[config.mk]
export PLATFORM = ihp-sg13g2
export DESIGN_NAME = regfile_wb_arbiter
export DESIGN_NICKNAME = d
export VERILOG_FILES = /design/src/rtl/regfile_wb_arbiter.sv
export SDC_FILE = /design/constraint.sdc
export NUM_CORES = 1
export LEC_CHECK = 0
export BUFFER_PORTS_ARGS = -buffer_cell sg13g2_buf_2
export CELL_PAD_IN_SITES_DETAIL_PLACEMENT = 0
export CELL_PAD_IN_SITES_GLOBAL_PLACEMENT = 2
export CORE_MARGIN = 30
export CORE_UTILIZATION = 42
export DETAILED_ROUTE_END_ITERATION = 6
export PLACE_DENSITY = 0.95
export SLEW_MARGIN = 20
export SYNTH_ARGS = -nofsm -noshare
export SYNTH_HDL_FRONTEND = slang
export SYNTH_SLANG_ARGS = --single-unit
export TNS_END_PERCENT = 20
[constraint.sdc]
create_clock -name clk -period 2.1 [get_ports clk]
set_clock_uncertainty 0.1 [all_clocks]
set_input_delay 0.315 -clock clk [delete_from_list [all_inputs] [get_ports clk]]
set_output_delay 0.315 -clock clk [all_outputs]
set_load 0.01 [all_outputs]
[src/rtl/regfile_wb_arbiter.sv]
// Write-back arbiter: three 2-deep request FIFOs drained round-robin onto the regfile write and R0 ports.
// Latency: accept edge -> grant next cycle -> registered write strobe the cycle after (2 cycles minimum).
// Backpressure: *_ready from the registered FIFO count only; low while full or in reset.

// Two-entry FIFO with a registered occupancy count; slot0 is always the head.
// Latency: an entry pushed on an edge is visible at the head in the following cycle.
// Backpressure: push_rdy low at count 2 (even if a pop happens that cycle) and during reset.
module regfile_wb_fifo2 #(
    parameter int W = 8
) (
    input  logic         clk,
    input  logic         reset,
    input  logic         push_vld,
    output logic         push_rdy,
    input  logic [W-1:0] push_dat,
    input  logic         pop,
    output logic         head_vld,
    output logic [W-1:0] head_dat
);
    logic [1:0]   count;
    logic [W-1:0] slot0;
    logic [W-1:0] slot1;
    logic         acc;

    assign push_rdy = (count < 2'd2) && !reset;
    assign acc      = push_vld && push_rdy;
    assign head_vld = (count != 2'd0);
    assign head_dat = slot0;

    always_ff @(posedge clk) begin
        if (reset) begin
            count <= 2'd0;
            slot0 <= '0;
            slot1 <= '0;
        end else begin
            case ({acc, pop})
                2'b10: begin
                    if (count == 2'd0) slot0 <= push_dat;
                    else               slot1 <= push_dat;
                    count <= count + 2'd1;
                end
                2'b01: begin
                    slot0 <= slot1;
                    count <= count - 2'd1;
                end
                2'b11: begin
                    // Simultaneous push/pop keeps the count; a push at count 2 cannot occur.
                    if (count == 2'd1) begin
                        slot0 <= push_dat;
                    end else begin
                        slot0 <= slot1;
                        slot1 <= push_dat;
                    end
                end
                default: ;
            endcase
        end
    end
endmodule

// Round-robin write-back arbiter in front of the 16x16 register file.
// Latency: 2 cycles accept-to-strobe; one write per cycle sustained.
// Backpressure: each producer sees its own FIFO ready; strobes are never stalled.
module regfile_wb_arbiter #(
    parameter int DW = 16,
    parameter int AW = 4
) (
    input  logic          clk,
    input  logic          reset,
    input  logic          alu_valid,
    output logic          alu_ready,
    input  logic [AW-1:0] alu_addr,
    input  logic [DW-1:0] alu_data,
    input  logic          mem_valid,
    output logic          mem_ready,
    input  logic [AW-1:0] mem_addr,
    input  logic [DW-1:0] mem_data,
    input  logic          md_valid,
    output logic          md_ready,
    input  logic [AW-1:0] md_addr,
    input  logic [DW-1:0] md_lo,
    input  logic [DW-1:0] md_hi,
    output logic [AW-1:0] wadd,
    output logic [DW-1:0] wdata,
    output logic          regwrite,
    output logic [DW-1:0] wr0,
    output logic          r0write,
    output logic [2:0]    pending,
    output logic          idle
);
    typedef struct packed {
        logic [AW-1:0] addr;
        logic [DW-1:0] data;
    } wr_t;

    typedef struct packed {
        logic [AW-1:0] addr;
        logic [DW-1:0] lo;
        logic [DW-1:0] hi;
    } md_t;

    localparam logic [1:0] SRC_ALU = 2'd0;
    localparam logic [1:0] SRC_MEM = 2'd1;
    localparam logic [1:0] SRC_MD  = 2'd2;

    wr_t        alu_head;
    wr_t        mem_head;
    md_t        md_head;
    logic       alu_vld;
    logic       mem_vld;
    logic       md_vld;
    logic       alu_pop;
    logic       mem_pop;
    logic       md_pop;
    logic [3:0] nonempty;
    logic [1:0] rr;
    logic [1:0] cand0;
    logic [1:0] cand1;
    logic [1:0] cand2;
    logic [1:0] gnt_idx;
    logic       gnt_vld;

    function automatic logic [1:0] inc3(input logic [1:0] s);
        return (s == SRC_MD) ? SRC_ALU : s + 2'd1;
    endfunction

    regfile_wb_fifo2 #(.W(AW + DW)) u_alu_fifo (
        .clk      (clk),
        .reset    (reset),
        .push_vld (alu_valid),
        .push_rdy (alu_ready),
        .push_dat ({alu_addr, alu_data}),
        .pop      (alu_pop),
        .head_vld (alu_vld),
        .head_dat (alu_head)
    );

    regfile_wb_fifo2 #(.W(AW + DW)) u_mem_fifo (
        .clk      (clk),
        .reset    (reset),
        .push_vld (mem_valid),
        .push_rdy (mem_ready),
        .push_dat ({mem_addr, mem_data}),
        .pop      (mem_pop),
        .head_vld (mem_vld),
        .head_dat (mem_head)
    );

    regfile_wb_fifo2 #(.W(AW + 2 * DW)) u_md_fifo (
        .clk      (clk),
        .reset    (reset),
        .push_vld (md_valid),
        .push_rdy (md_ready),
        .push_dat ({md_addr, md_lo, md_hi}),
        .pop      (md_pop),
        .head_vld (md_vld),
        .head_dat (md_head)
    );

    assign nonempty = {1'b0, md_vld, mem_vld, alu_vld};
    assign cand0    = rr;
    assign cand1    = inc3(cand0);
    assign cand2    = inc3(cand1);

    always_comb begin
        gnt_vld = 1'b0;
        gnt_idx = rr;
        if (nonempty[cand0]) begin
            gnt_vld = 1'b1;
            gnt_idx = cand0;
        end else if (nonempty[cand1]) begin
            gnt_vld = 1'b1;
            gnt_idx = cand1;
        end else if (nonempty[cand2]) begin
            gnt_vld = 1'b1;
            gnt_idx = cand2;
        end
    end

    assign alu_pop = gnt_vld && (gnt_idx == SRC_ALU);
    assign mem_pop = gnt_vld && (gnt_idx == SRC_MEM);
    assign md_pop  = gnt_vld && (gnt_idx == SRC_MD);

    always_ff @(posedge clk) begin
        if (reset)        rr <= SRC_ALU;
        else if (gnt_vld) rr <= inc3(gnt_idx);
    end

    always_ff @(posedge clk) begin
        if (reset) begin
            regwrite <= 1'b0;
            r0write  <= 1'b0;
            wadd     <= '0;
            wdata    <= '0;
            wr0      <= '0;
        end else begin
            regwrite <= 1'b0;
            r0write  <= 1'b0;
            if (gnt_vld) begin
                case (gnt_idx)
                    SRC_ALU: begin
                        regwrite <= 1'b1;
                        wadd     <= alu_head.addr;
                        wdata    <= alu_head.data;
                    end
                    SRC_MEM: begin
                        regwrite <= 1'b1;
                        wadd     <= mem_head.addr;
                        wdata    <= mem_head.data;
                    end
                    default: begin
                        r0write <= 1'b1;
                        wr0     <= md_head.hi;
                        // An md result aimed at R0 keeps only hi, so R0 is not written twice.
                        if (md_head.addr != '0) begin
                            regwrite <= 1'b1;
                            wadd     <= md_head.addr;
                            wdata    <= md_head.lo;
                        end
                    end
                endcase
            end
        end
    end

    assign pending = {md_vld, mem_vld, alu_vld};
    assign idle    = (pending == 3'b000) && !regwrite && !r0write;
endmodule

==> impl_metrics.tcl, run 1 <==
set metrics [dict create \
    status "finished with violations" \
    violations "fanout limit" \
    path_clk_slew_ns 0.03 \
    ys_warn_count 1 \
    avgRoutedWirePerCell_um 25.4 \
    num_antenna_cells 0 \
    avgSynthCellArea_um2 16.1 \
    synth_area_um2 19700 \
    die_h_um 276 \
    rsz0062_at_grt "false" \
    grt_pass1_wl_um 65100 \
    cts_tree "done" \
    hold_ws_ns 0.0254 \
    relSlewSlack_pct 81.3 \
    power.density_nw_per_um2 432 \
    final_common_cell "nand2_1" \
    worst-path-buf-inv 2 \
    synthCells 1224 \
    portBuffers 125 \
    core-area_um2 46500 \
    cts-root-buf "buf_8" \
    hold_class "in -> reg" \
    ir_drop_mv 5.91 \
    ant_nets 0 \
    post-route-period-util_pct 95.2 \
    cts_htree_levels 5 \
    clock_path_buffers 3 \
    finalHoldViolCount 0 \
    drc_errors 0 \
    cpPeakStageDelay_ns 0.29 \
    drv_fanout 1 \
    clock_sinks 198 \
    post_drt_via_cell_ratio 5.52 \
    vias 9128 \
    hold_buffers 7 \
    worst_pin_slew_ns 0.468 \
    grt_usage_pct 7.22 \
    ff_latch_area_um2 9700 \
    final_area_um2 24100 \
    final_nets 1732 \
    first_pass_iters 4 \
    synth.distinct_cells 33 \
    gp_congestion 0.511 \
    first_global_vias 9693 \
    n_fill_cell 2694 \
    final_cell_mix "231 x nand2_1, 198 x dfrbpq_1, 198 x tiehi" \
    cp.depth 5 \
    crit_start "u_mem_fifo.count[0]$_SDFFE_PP0P_" \
    timing.reg2reg.worst_path_depth 8 \
    yosysSeqAreaShare_pct 49.3 \
    worstHoldPathCells 3 \
    fmaxAchievable_mhz 500 \
    utilization_pct 51.7 \
    power.leakage_nw 1520 \
    start_util_pct 42.3 \
    cp_slowest_cell "nor4_1" \
    syn_to_final_growth_pct 22.4 \
    dp_hpwl_um 33800 \
    grt-ovfl-total 0 \
    cap_viol_max_count 0 \
    crit_chain "nor2_1 > buf_1 > nand2_1 > nor4_1 > buf_2" \
    wl_um 42000 \
    drt_iter0_drc 355 \
    clock_latency_ns 0.38 \
    start_kind "register" \
    synth_seq_cells 198 \
    num_rows 57 \
    cts-resized-gates 0 \
    cts_setup_buffers 0 \
    drive_above_1_share_pct 13.2 \
    cp_top_family "simple AND/OR/NAND/NOR gates" \
    numCtsBuffers 49 \
    r2r_start "u_alu_fifo.count[0]$_SDFFE_PP0P_" \
    multi_input_area_um2 8600 \
    die_x_um 276 \
    worst-path-max-fanout 7 \
    crit_arrival_ns 1.58 \
    required_ns 1.68 \
    num_tap_cells 0 \
    placed_area_um2 22200 \
    grt_max_degree 17 \
    cp-end-kind "output pin" \
    slew_viol_final 0 \
    io_pins 126 \
    hold_start "mem_data[6]" \
    die_area_um2 76400 \
    setup_viol 0 \
    final.setup.tns_ns 0 \
    antenna_found_initial 0 \
    fin_crit_ns 2.00 \
    worst-setup-path-type "reg -> out" \
]
-- layout make-up --
type,instances,share of cell area (%)
Clock buffer,49,6.25
Clock inverter,6,0.136
Inverter,27,0.633
Multi-Input combinational cell,884,35.7
Sequential cell,198,40.3
Tie cell,198,5.97
Timing Repair Buffer,293,11.0
-- through the flow --
step / worst slack, ns / cells / power [W]
after floorplan: 0.702 / 1421 / 0.00655
after global placement: 0.302 / 1581 / 0.00697
after detailed placement: 0.271 / 1581 / 0.00698
after CTS: 0.0990 / 1643 / 0.0104
after global routing: 0.0122 / 1655 / 0.0108
final: 0.101 / 1655 / 0.0104
-- worst min-delay path, stage by stage --
cell and delay [ns]:
buf_2 0.06, nand2_1 0.04, a21oi_1 0.05
-- worst paths after layout --
path	end	slack, ns
max	idle	0.10
min	u_mem_fifo.slot1[6]$_SDFFE_PP0P_	0.03
max reg2reg	u_md_fifo.head_dat[14]$_SDFFE_PP0P_	0.27
min reg2reg	wr0[8]$_SDFFE_PP0P_	0.19
-- cells in the mapped netlist --
library cell | count | area (um^2)
mux2_1 | 75 | 1360
dfrbpq_1 | 198 | 9700
nand2b_1 | 46 | 417
xnor2_1 | 1 | 14.5
a21o_2 | 1 | 14.5
buf_2 | 45 | 408
or2_1 | 4 | 36.3
a21oi_2 | 1 | 14.5
a22oi_1 | 23 | 250
buf_4 | 15 | 218
nand4_1 | 3 | 32.7
nand3_1 | 4 | 36.3
buf_8 | 7 | 165
and3_1 | 20 | 254
inv_4 | 1 | 10.9
a21oi_1 | 117 | 1060
nand2_1 | 231 | 1680
nor2_2 | 3 | 32.7
nor3_1 | 62 | 562
buf_1 | 45 | 327
nor2b_1 | 22 | 200
buf_16 | 2 | 90.7
inv_1 | 26 | 142
nand3b_1 | 22 | 279
a221oi_1 | 21 | 305
and4_1 | 1 | 14.5
and2_1 | 25 | 227
tiehi | 1 | 7.26
nor2_1 | 127 | 922
nor3_2 | 21 | 343
nor4_1 | 23 | 250
a21o_1 | 3 | 38.1
o21ai_1 | 28 | 254
-- logic make-up after synthesis --
family | share of synthesized area (%)
AO/OA/AOI/OAI | 9.85
XOR/XNOR | 0.0738
buffers and inverters | 6.92
flip-flops | 49.3
multiplexers | 6.92
other | 0.0369
AND/OR/NAND/NOR | 26.9
-- per-layer routing --
metal | wire length [um] | up-vias | track usage (%) | part of all wire, %
Metal1 | - | 4943 | - | -
Metal4 | 562 | 0 | 0.0955 | 1.3
Metal3 | 19100 | 99 | 12.0 | 45
Metal2 | 22400 | 4086 | 17.3 | 53
Metal5 | 0 | - | 0 | 0
-- report_power, final --
part           total, W  internal, W  switching [W]
clock network   0.00345      0.00227        0.00118
logic           0.00129     0.000575       0.000718
registers       0.00566      0.00552       0.000140
-- sequential cells by signal, summed over array words and instances (netlist names) --
| register | flops |
|---|---|
| u_mem_fifo.slot1 | 20 |
| u_alu_fifo.count | 2 |
| cand0 | 2 |
| wr0 | 16 |
| u_alu_fifo.slot1 | 20 |
| u_md_fifo.count | 2 |
| u_mem_fifo.count | 2 |
| regwrite | 1 |
| wdata | 16 |
| u_alu_fifo.head_dat | 20 |
| u_mem_fifo.head_dat | 20 |
| wadd | 4 |
| u_md_fifo.slot1 | 36 |
| u_md_fifo.head_dat | 36 |
| r0write | 1 |
(Power assumes the default switching activity.)
==> run 2, diff against run 1 <==
- CORE_ASPECT_RATIO: not set -> 0.6
- CORE_UTILIZATION: 42 -> 39
- PLACE_DENSITY: 0.95 -> 0.92
- SYNTH_HIERARCHICAL: not set -> 1
==> impl_metrics.tcl, run 2 <==
set metrics [dict create \
    wl_um 42800 \
    numCtsBuffers 49 \
    num_antenna_cells 0 \
    fin_crit_ns 1.94 \
    antenna_found_initial 0 \
    wl_metal4_um 564 \
    die_h_um 230 \
    ir_drop_mv 22.0 \
    finalHoldViolCount 0 \
    synthTopCellsByArea "dfrbpq_1 52%, a221oi_1 7.4%, nand2_1 6.2%, a21oi_1 5.5%, nor3_1 3.8%" \
    portBuffers 125 \
    grt_pass1_wl_um 65900 \
    clock_path_buffers 3 \
    cap_viol_max_count 0 \
    start_util_pct 39.9 \
    synth_seq_cells 198 \
    synth_compound_area_share_pct 17.3 \
    first_global_vias 9617 \
    yosysSeqAreaShare_pct 51.7 \
    slew_viol_final 0 \
    hold_buffers 0 \
    rsz0062_at_grt "true" \
    wl_metal3_um 21600 \
    fmaxAchievable_mhz 516 \
    wl_metal2_um 20700 \
    synth_area_um2 18700 \
    synthCells 1151 \
    dp_hpwl_um 34900 \
    synth_top_flop_cell "dfrbpq_1" \
    ys_warn_count 6 \
    grt-ovfl-total 0 \
    worst-setup-path-type "reg -> reg" \
    synth_mux_area_share_pct 0 \
    synth.distinct_cells 30 \
    post-route-period-util_pct 92.3 \
    post_drt_via_cell_ratio 5.54 \
    synth_area_leader_cell "dfrbpq_1" \
    num_rows 44 \
    multi_input_area_um2 7530 \
    synth_xor_area_share_pct 0.465 \
    cts_htree_levels 5 \
    gp_congestion 0.502 \
    synth_top_area_share_pct 51.7 \
    status "finished with violations" \
    required_ns 2.15 \
    cts_tree "done" \
    cp-end-kind "register" \
    drive_above_1_share_pct 17.6 \
    drt_iter0_drc 302 \
    placed_area_um2 21500 \
    io_pins 126 \
    maxUsedRoutingLayer "Metal4" \
    drv_fanout 1 \
    clock_latency_ns 0.29 \
    grt_usage_pct 7.19 \
    cts-root-buf "buf_16" \
    num_tap_cells 0 \
    crit_arrival_ns 1.99 \
    synth_comb_area_leader "simple AND/OR/NAND/NOR gates" \
    power.leakage_nw 1580 \
    avgRoutedWirePerCell_um 26.8 \
    grt_max_degree 17 \
    start_kind "register" \
    clock_sinks 198 \
    worst_pin_slew_ns 0.370 \
    ant_nets 0 \
    hold_class "in -> reg" \
    syn_to_final_growth_pct 27.6 \
    relSlewSlack_pct 85.2 \
    n_fill_cell 2713 \
    setup_viol 0 \
    final_nets 1673 \
    core-area_um2 47000 \
    hold_ws_ns 0.0951 \
    worst-path-max-fanout 8 \
    path_clk_slew_ns 0.02 \
    ff_latch_area_um2 9700 \
    vias 8843 \
    power.density_nw_per_um2 724 \
    die_area_um2 78800 \
    final_area_um2 23900 \
    violations "fanout limit" \
    avgSynthCellArea_um2 16.3 \
    first_pass_iters 4 \
    final_cell_mix "198 x dfrbpq_1, 198 x tiehi, 160 x nand2_1" \
    drc_errors 0 \
    final.setup.tns_ns 0 \
    synth_commonest_cells "198 x dfrbpq_1, 160 x nand2_1, 113 x a21oi_1" \
    die_x_um 343 \
    yosysMostFrequentCell "dfrbpq_1" \
    yosys.area_share.simple_pct 22.0 \
]
==> run 2: cell types whose count changed after synthesis, sizes merged, moves of 7 or more <==
cell / before / now
buf: 114 / 107
a221oi: 21 / 95
nand2: 231 / 190
inv: 27 / 66
nor2: 130 / 91
nand3b: 22 / 3
a22oi: 23 / 1
and3: 20 / 3
nand2b: 46 / 3
and2: 25 / 76
nor2b: 22 / 13
mux2: 75 / 0
a21oi: 118 / 146
==> run 2: per-stage QoR <==
stage | total power [W] | utilization, % | setup slack (ns) | cells
after detailed placement | 0.0125 | 45.8 | 0.0640 | 1537
after global placement | 0.0124 | 45.8 | 0.0965 | 1537
after CTS | 0.0173 | 50.6 | 0.0640 | 1592
after global routing | 0.0183 | 50.9 | -0.0188 | 1596
after floorplan | 0.0107 | - | 0.181 | 1345
final | 0.0173 | 50.9 | 0.162 | 1596
==> run 2: layer usage <==
metal,vias to the layer above,GRT usage [%]
Metal4,0,0
Metal2,3917,15.6
Metal5,-,0
Metal3,132,13.3
Metal1,4794,-
==> run 2: cell type report <==
type,instances,share of cell area (%)
clock buffer,49,9.29
clock inverter,6,0.137
inverter,66,1.52
multi-input combinational,776,31.5
sequential,198,40.5
tie,198,6.01
timing repair buffer,303,11.0
==> run 2: timing repair <==
item | in CTS | in global routing
gates resized for setup | 0 | 17
setup buffers | 0 | 5
endpoints found under the setup margin | 0 | 59
==> run 2: critical path: stages, from the launching register on <==
cell and delay (ns):
dfrbpq_1 0.20, nor2_1 0.10, inv_1 0.06, buf_1 0.14, nor2b_1 0.10, o21ai_1 0.11
buf_1 0.11, buf_1 0.17, buf_1 0.18, a21oi_1 0.09, nor4_1 0.29, a221oi_1 0.13
==> run 2: cells by family (layout without fill, tap and decap cells) <==
logic type,Yosys count,in the layout
AO/OA/AOI/OAI,278,278
AND/OR/NAND/NOR,492,492
flip-flops,198,198
buffers and inverters,173,424
other,4,198
XOR/XNOR,6,6
==> run 2: power breakdown <==
| part | total, W | switching (W) | internal [W] |
|---|---|---|---|
| Sequential | 0.00687 | 0.000349 | 0.00652 |
| Clock | 0.00476 | 0.00137 | 0.00339 |
| Combinational | 0.00568 | 0.00356 | 0.00212 |
| Total | 0.0173 | 0.00528 | 0.0120 |
==> run 2: final timing paths <==
path | slack (ns) | cells past startpoint | endpoint | from
hold / removal | 0.1 | 3 | u_md_fifo/slot1[7]$_SDFFE_PP0P_ | md_hi[7]
hold reg to reg | 0.19 | 2 | u_md_fifo/slot1[29]$_SDFFE_PP0P_ | u_md_fifo/slot1[29]$_SDFFE_PP0P_
setup / recovery | 0.16 | 11 | wdata[4]$_SDFFE_PP0P_ | u_md_fifo/count[0]$_SDFFE_PP0P_
setup reg to reg | 0.16 | 11 | wdata[4]$_SDFFE_PP0P_ | u_md_fifo/count[0]$_SDFFE_PP0P_
==> run 3, diff against run 2 <==
--- a/config.mk
+++ b/config.mk
@@ -13,4 +13,5 @@
 export CORE_UTILIZATION = 39
 export DETAILED_ROUTE_END_ITERATION = 6
+export HOLD_SLACK_MARGIN = 0.06
 export PLACE_DENSITY = 0.92
 export SLEW_MARGIN = 20
==> constraint.sdc (replaced) <==
create_clock -name clk -period 2.1 [get_ports clk]
set_clock_uncertainty 0.1 [all_clocks]
set_input_delay 0.42 -clock clk [delete_from_list [all_inputs] [get_ports clk]]
set_output_delay 0.42 -clock clk [all_outputs]
set_load 0.01 [all_outputs]
==> impl_metrics.tcl, run 3 (same netlist as run 2, synthesis figures left out) <==
set metrics [dict create \
    num_tap_cells 0 \
    cp_slowest_cell "buf_1" \
    required_ns 2.16 \
    avgRoutedWirePerCell_um 26.7 \
    crit_arrival_ns 2.00 \
    die_x_um 343 \
    status "finished with violations" \
    drive_above_1_share_pct 18.2 \
    ir_drop_mv 26.6 \
    cts_htree_levels 5 \
    ant_nets 0 \
    setup_viol 0 \
    post_drt_via_cell_ratio 5.58 \
    wl_um 42400 \
    cp-end-kind "register" \
    violations "fanout limit" \
    post-route-period-util_pct 92.1 \
    first_global_vias 9610 \
    crit_path_frequent_cell "buf_1" \
    drv_fanout 1 \
    hold_class "reg -> reg" \
    worst_pin_slew_ns 0.347 \
    crit_chain "nor2_2 > inv_1 > buf_1 > or2_1 > a21oi_2 > a21o_1 > inv_4 > xor2_1 > nand3_1 > buf_1 > buf_1 > nand2_1 > a21oi_2" \
    slew_viol_final 0 \
    grt_usage_pct 7.07 \
    drt_iter0_drc 360 \
    p_seq_share_pct 39.7 \
    n_fill_cell 2763 \
    utilization_pct 50.8 \
    fin_crit_ns 1.93 \
    combPwrFrac_pct 32.7 \
    fmaxAchievable_mhz 517 \
    power.leakage_nw 1570 \
    cts-root-buf "buf_16" \
    p_sw_w 0.00527 \
    core-area_um2 47000 \
    clkPwrFrac_pct 27.5 \
    final_nets 1668 \
    vias 8884 \
    num_rows 44 \
    start_util_pct 39.9 \
    finalHoldViolCount 0 \
    internal_power_w 0.0120 \
    p_sw_share_pct 30.5 \
    worst-path-max-fanout 8 \
    cap_viol_max_count 0 \
    clock_path_buffers 3 \
    final.setup.tns_ns 0 \
    portBuffers 125 \
    cpPeakStageDelay_ns 0.21 \
    io_pins 126 \
    path_clk_slew_ns 0.02 \
    power.density_nw_per_um2 724 \
    clock_sinks 198 \
    numCtsBuffers 49 \
    cts_tree "done" \
    ff_latch_area_um2 9700 \
    final_cell_mix "198 x dfrbpq_1, 198 x tiehi, 160 x nand2_1" \
    gp_congestion 0.500 \
    grt-ovfl-total 0 \
    die_h_um 230 \
    worst-setup-path-type "reg -> reg" \
    first_pass_iters 4 \
    grt_pass1_wl_um 64700 \
    grt_max_degree 17 \
    drc_errors 0 \
    dp_hpwl_um 34400 \
    start_kind "register" \
    antenna_found_initial 0 \
    clock_latency_ns 0.29 \
    relSlewSlack_pct 86.2 \
    num_antenna_cells 0 \
    die_area_um2 78800 \
    syn_to_final_growth_pct 27.5 \
    multi_input_area_um2 7500 \
]
[run 3: timing repair]
item	CTS	global route
hold buffers	0	0
resized for setup	3	20
setup buffers	0	4
pin swaps	0	0
endpoints found under the setup margin	10	152
[run 3: through the flow]
stage / hold WS [ns] / instance area (um^2) / worst slack, ns / std cells / power, W
3_3_place_gp: 0.185 / 21500 / 0.0492 / 1530 / 0.0123
4_1_cts: 0.163 / 23800 / 0.00187 / 1587 / 0.0173
3_5_place_dp: 0.190 / 21500 / -0.0932 / 1532 / 0.0125
2_1_floorplan: 0.174 / 20200 / 0.181 / 1345 / 0.0107
5_1_grt: 0.164 / 23900 / -0.0170 / 1591 / 0.0183
6_report: 0.192 / 23900 / 0.165 / 1591 / 0.0173
[run 3: metal layers]
layer	wire [um]	vias to the layer above	track usage (%)	part of all wire [%]
Metal4	509	0	0.0547	1.2
Metal2	20700	4004	15.3	49
Metal1	-	4785	-	-
Metal5	0	-	0	0
Metal3	21200	95	13.1	50
[run 3: path summary, 6_finish.rpt]
path,end,depth (start not counted),slack [ns],from
worst max-delay path,u_md_fifo/slot1[11]$_SDFFE_PP0P_,13,0.17,u_mem_fifo/count[1]$_SDFFE_PP0P_
worst min register to register,wr0[0]$_SDFFE_PP0P_,2,0.19,wr0[0]$_SDFFE_PP0P_
worst min-delay path,wr0[0]$_SDFFE_PP0P_,2,0.19,wr0[0]$_SDFFE_PP0P_
worst max register to register,u_md_fifo/slot1[11]$_SDFFE_PP0P_,13,0.17,u_mem_fifo/count[1]$_SDFFE_PP0P_
[run 3: cell type report]
cell class / count / share of cell area (%)
clock inverter: 6 / 0.137
inverter: 66 / 1.53
sequential: 198 / 40.6
tie: 198 / 6.01
clock buffer: 49 / 9.30
timing repair buffer: 298 / 11.1
multi-input combinational: 776 / 31.4
[run 3: power by group through the flow]
stage	clock network [W]	registers, W	logic, W
final	0.00477	0.00687	0.00567
after CTS	0.00480	0.00688	0.00558
after global routing	0.00498	0.00695	0.00639
after floorplan	0	0.00682	0.00383
after detailed placement	0	0.00691	0.00554
after global placement	0	0.00690	0.00545
[run 3: worst max-delay path: cells and delay by family, from the launching register on]
kind / cells / cell delay (ns)
buffers and inverters: 5 / 0.65
and+or+nand+nor: 4 / 0.41
AOI/OAI and AO/OA: 3 / 0.34
DFF: 1 / 0.19
xor gates and xnor gates: 1 / 0.12
